==> src/rtl/mpemu_pipe.sv <==
// Pipelined signed multiplier with a selectable product bit window.
// Adds optional round-half-up, saturation, a valid pipeline and a clock-enable stall.
module mpemu_pipe #(
  parameter int A_W      = 24,
  parameter int B_W      = 24,
  parameter int B_SIGNED = 1,
  parameter int LSB      = 19,
  parameter int OUT_W    = 28,
  parameter int LATENCY  = 5,
  parameter int ROUND    = 0,
  parameter int SATURATE = 0
) (
  input  logic             clk,
  input  logic             rst,
  input  logic             ce_i,
  input  logic             valid_i,
  input  logic [A_W-1:0]   mpcand_i,
  input  logic [B_W-1:0]   mplier_i,
  output logic             valid_o,
  output logic [OUT_W-1:0] mprod_o,
  output logic             sat_o
);

  localparam int P_W     = A_W + B_W + ((B_SIGNED != 0) ? 0 : 1);
  // Two guard bits hold the rounding carry and keep R sign-correct for either B mode.
  localparam int R_W     = A_W + B_W + 2;
  localparam int DEPTH   = LATENCY - 1;
  localparam int RND_POS = (LSB > 0) ? LSB - 1 : 0;
  localparam logic [R_W-1:0] RND_ADD =
    (ROUND != 0) ? ({{(R_W-1){1'b0}}, 1'b1} << RND_POS) : '0;
  localparam logic [OUT_W-1:0] SAT_POS = {1'b0, {(OUT_W-1){1'b1}}};
  localparam logic [OUT_W-1:0] SAT_NEG = {1'b1, {(OUT_W-1){1'b0}}};

  if (LSB + OUT_W > P_W) begin : g_err_window
    $error("mpemu_pipe: LSB + OUT_W exceeds the full product width");
  end
  if (ROUND != 0 && LSB < 1) begin : g_err_round
    $error("mpemu_pipe: rounding needs LSB >= 1");
  end
  if (LATENCY < 2 || LATENCY > 16) begin : g_err_latency
    $error("mpemu_pipe: LATENCY must be within 2..16");
  end

  // Operand delay line; the multiply and windowing happen in the final stage.
  logic [A_W-1:0]   r_a [DEPTH];
  logic [B_W-1:0]   r_b [DEPTH];
  logic [DEPTH-1:0] r_v;

  always_ff @(posedge clk) begin
    if (rst) begin
      // NOTE: data stages are cleared too, so mprod_o is deterministic straight out of reset.
      r_v <= '0;
      for (int i = 0; i < DEPTH; i++) begin
        r_a[i] <= '0;
        r_b[i] <= '0;
      end
    end else if (ce_i) begin
      // NOTE: non-blocking updates let each stage read its neighbour's old value.
      r_v[0] <= valid_i;
      r_a[0] <= mpcand_i;
      r_b[0] <= mplier_i;
      for (int i = 1; i < DEPTH; i++) begin
        r_v[i] <= r_v[i-1];
        r_a[i] <= r_a[i-1];
        r_b[i] <= r_b[i-1];
      end
    end
  end

  logic signed [A_W-1:0]   w_a;
  logic signed [B_W:0]     w_b_ext;
  logic signed [R_W-1:0]   w_prod;
  logic signed [R_W-1:0]   w_r;
  logic signed [R_W-1:0]   w_sh;
  logic [OUT_W-1:0]        w_win;
  logic [R_W-OUT_W:0]      w_top;
  logic                    w_ovf;
  logic                    w_pos;

  assign w_a     = signed'(r_a[DEPTH-1]);
  assign w_b_ext = (B_SIGNED != 0) ? signed'({r_b[DEPTH-1][B_W-1], r_b[DEPTH-1]})
                                   : signed'({1'b0, r_b[DEPTH-1]});
  assign w_prod  = R_W'(w_a) * R_W'(w_b_ext);
  assign w_r     = w_prod + signed'(RND_ADD);
  assign w_sh    = w_r >>> LSB;
  assign w_win   = w_sh[OUT_W-1:0];
  // Window MSB plus every bit above it must agree, otherwise the value does not fit.
  assign w_top   = w_sh[R_W-1:OUT_W-1];
  assign w_ovf   = !((&w_top) || !(|w_top));
  assign w_pos   = !w_r[R_W-1];

  always_ff @(posedge clk) begin
    if (rst) begin
      valid_o <= 1'b0;
      mprod_o <= '0;
      sat_o   <= 1'b0;
    end else if (ce_i) begin
      valid_o <= r_v[DEPTH-1];
      if (SATURATE != 0 && w_ovf) begin
        mprod_o <= w_pos ? SAT_POS : SAT_NEG;
        sat_o   <= 1'b1;
      end else begin
        mprod_o <= w_win;
        sat_o   <= 1'b0;
      end
    end
  end

endmodule

==> config.mk <==
export PLATFORM = asap7
export DESIGN_NAME = mpemu_pipe
export DESIGN_NICKNAME = d
export VERILOG_FILES = /design/src/rtl/mpemu_pipe.sv
export SDC_FILE = /design/constraint.sdc
export NUM_CORES = 2
export LEC_CHECK = 0
export ABC_AREA = 1
export ABC_CLOCK_PERIOD_IN_PS = 1990
export BUFFER_PORTS_ARGS = -buffer_cell BUFx2_ASAP7_75t_R
export CAP_MARGIN = 40
export CORE_ASPECT_RATIO = 1.2
export CORE_MARGIN = 1
export CORE_UTILIZATION = 30
export CORNER = BC
export DETAILED_ROUTE_END_ITERATION = 8
export PLACE_DENSITY = 0.52
export SYNTH_ARGS = -nofsm -noshare
export SYNTH_HDL_FRONTEND = slang
export SYNTH_SLANG_ARGS = --single-unit
==> constraint.sdc <==
# times in ps, capacitances in fF
create_clock -name clk -period 1990 [get_ports clk]
set_clock_uncertainty 20 [all_clocks]
set_input_delay 0 -clock clk [delete_from_list [all_inputs] [get_ports clk]]
set_output_delay 0 -clock clk [all_outputs]
set_load 3 [all_outputs]
==> metrics.md <==
| Metric | Value |
|---|---|
| Max-cap violations | `0` |
| Via/cell ratio | `between 6 and 7` |
| Worst-margin pin slew | `approximately 170 ps` |
| Clk sinks | `approximately 230` |
| Status | `finished with violations` |
| Final period util | `just under 40%` |
| Async SR Flop Fraction | `0%` |
| Initial DRC Count | `611` |
| Die footprint | `0.00152 mm^2` |
| Crit path launch type | `flop` |
| First-pass GRT wire length | `approximately 14000 um` |
| Number of setup violations in the final report | `0` |
| Post-Place Cells | `slightly above 4k` |
| Commonest cells in the netlist | `1216 x INVx1, 648 x NOR2x1, 549 x FAx1` |
| #FFs+latches synth | `between 200 and 250` |
| Layout Cells excl Fill | `about 4.4k` |
| GPL Wtd Cong | `around 0.57` |
| Largest fanout on the critical path | `24` |
| IO Port Bufs | `80` |
| Failing checks | `negative hold slack` |
| GRT Total Usage | `7.03%` |
| Clock buffer depth | `3` |
| Post-Syn Area | `around 410 um^2` |
| Vias in the first global route | `about 26k` |
| Clock Pin Slew Worst Setup and Hold Paths | `17 ps` |
| Hold WS | `-1.90 ps` |
| DR pass1 iterations | `4` |
| Pre-CTS WS | `~1200 ps` |
| Net Count, Synth | `4337` |
| Post-DRT Antenna Nets | `0` |
| Post-synthesis sequential area ratio | `16.0%` |
| Worst path max stage delay | `around 100 ps` |
| Mean routed wirelength per cell | `a little under 2 um` |
| Gr ovfl total | `0` |
| Post-route setup TNS | `0 ps` |
| Highest Clock Rate | `1310 MHz` |
| Worst hold path class | `in2reg` |
| DRC | `0` |
| Crit-path slowest cell | `FAx1` |
| Worst setup EP type | `flop` |
| RSZ-0062 raised after global routing | `no` |
| DP Area | `around 420 um^2` |
| Worst-Skew Late Latency | `between 60 and 70 ps` |
| Final WL | `approximately 8600 um` |
| Fin crit period | `between 700 and 800 ps` |
| PwrDens | `between 700 and 800 mW/mm^2` |
| Ys flop type | `DFFHQNx1` |
| Post-route design area | `~450 um^2` |
| Total number of vias | `around 27k` |
| Worst VDD drop | `0.730 mV` |
| Post-synth top area share | `27.3%` |
| Post-CTS Setup Bufs | `0` |
| FP Rows | `149` |
| Count of final hold-check violations | `4` |
| Arr. time, crit path | `794 ps` |
| Setup CP Type | `reg2reg` |
| Worst Path Required | `around 2000 ps` |
| Pin count of the biggest net entering global routing | `around 110` |
| Final WS setup | `between 1000 and 1500 ps` |
| Most frequent cell after synthesis | `INVx1` |
| CTS-repair resized insts | `0` |
| CP most frequent cell | `INVx1` |
| Initial core utilization | `30.3%` |
| CTS H-tree depth | `1` |
| Diodes inserted | `0` |
| Chip width | `approximately 36 um` |
| Leakage | `314 nW` |
| Final Max Slew Viols | `0` |
| Post-synthesis cell count | `3736` |
| Area leader, netlist | `FAx1` |
| Final nets | `4668` |
| Core Region | `~0.0014 mm^2` |
| Top cells by area, synth | `FAx1 27%, DFFHQNx1 16%, NOR2x1 14%, INVx1 13%, XOR2x2 6.6%` |
| I/O pins | `a little over 80` |
| Worst rel slew slack | `between 40 and 50%` |
| Clock root cell | `BUFx8` |
| Total CTS buffers | `14` |
| Ys Warns | `1` |
| Avg Inst Size Synth | `about 0.11 um^2` |
| CTS tree | `built` |
| Area growth, synth to finish | `10.6%` |
| Share of layout cells above drive strength 1 | `roughly a fifth` |
| Die H | `roughly 43 um` |
| Synth cell types | `36` |
| HPWL Detailed | `7240 um` |
-- cell families after synthesis --
family / after synthesis / share of synthesized area [%]
buf+inv: 1407 / 16.4
simple gates: 889 / 19.1
fa+ha+maj: 551 / 27.4
compound gates: 478 / 13.9
flops: 225 / 16.0
xor+xnor: 185 / 7.24
other cells: 1 / 0.0107
-- sequential cells by signal, indices dropped and copies added, names as in the netlist --
signal,cells
r_a,96
r_b,96
r_v,4
mprod_o,28
valid_o,1
-- timing repair --
item                                    CTS  global route
hold buffers                            366             0
endpoints found under the hold margin   118             0
endpoints found under the setup margin    0             0
-- where the power goes --
group          switching, W  total [W]  internal [W]
combinational     0.0000176  0.0000376     0.0000197
clock             0.0000679   0.000148     0.0000802
sequential       0.00000176   0.000178      0.000176
total             0.0000873   0.000363      0.000276
-- layer usage --
layer  routed length [um]  global-route usage (%)  up-vias
M1                      -                       -    10100
M2                   3620                    17.7    15900
M3                   4310                    14.5      992
M4                    586                    1.39       48
M5                     62                   0.365        0
M6                      0                       0        0
M7                      0                       0        -
-- stage by stage --
step | power [W] | util [%]
final | 0.000363 | 33.5
after global routing | 0.000373 | 33.5
after CTS | 0.000366 | 33.5
after detailed placement | 0.000206 | 31.1
after global placement | 0.000205 | 30.7
after floorplan | 0.000201 | -
-- path summary, 6_finish.rpt --
kind | startpoint | endpoint | slack, ps | depth (start not counted)
max | r_a[0][80] | mprod_o[11] | 1225 | 28
min | rst | mprod_o[5] | -2 | 6
max reg2reg | r_a[0][80] | mprod_o[11] | 1225 | 28
min reg2reg | r_b[2][22] | r_b[3][22] | 17 | 1
-- layout by cell type (no fill, tap or decap), drive strengths merged, types with 3 or more instances in the layout --
master and count:
AND2 136, AND3 11, AO21 88, AO22 196, AO221 4, AO32 15, AOI21 65, AOI221 3
BUF 521, DFFHQN 225, FA 549, INV 1223, NAND2 83, NAND3 3, NOR2 651, OA21 9
OAI21 77, OAI22 18, OR2 3, XNOR2 14, XOR2 171
-- critical path, delay by kind of cell (launching register included) --
family | cells | cell delay [ps]
fa+ha+maj | 5 | 260
buf+inv | 8 | 152
compound gates | 8 | 128
simple gates | 7 | 115
flops | 1 | 37
-- layout make-up --
| cell class | count | area [um^2] |
|---|---|---|
| clock inverters | 5 | 0.948 |
| well taps | 373 | 10.9 |
| clock buffers | 19 | 5.42 |
| multi-input cells | 2103 | 278 |
| repair buffers | 502 | 40.4 |
| tie cells | 1 | 0.0437 |
| fillers | 6663 | 901 |
| flip-flops and latches | 225 | 65.6 |
| inverters | 1220 | 53.4 |
(Power assumes the default switching activity.)
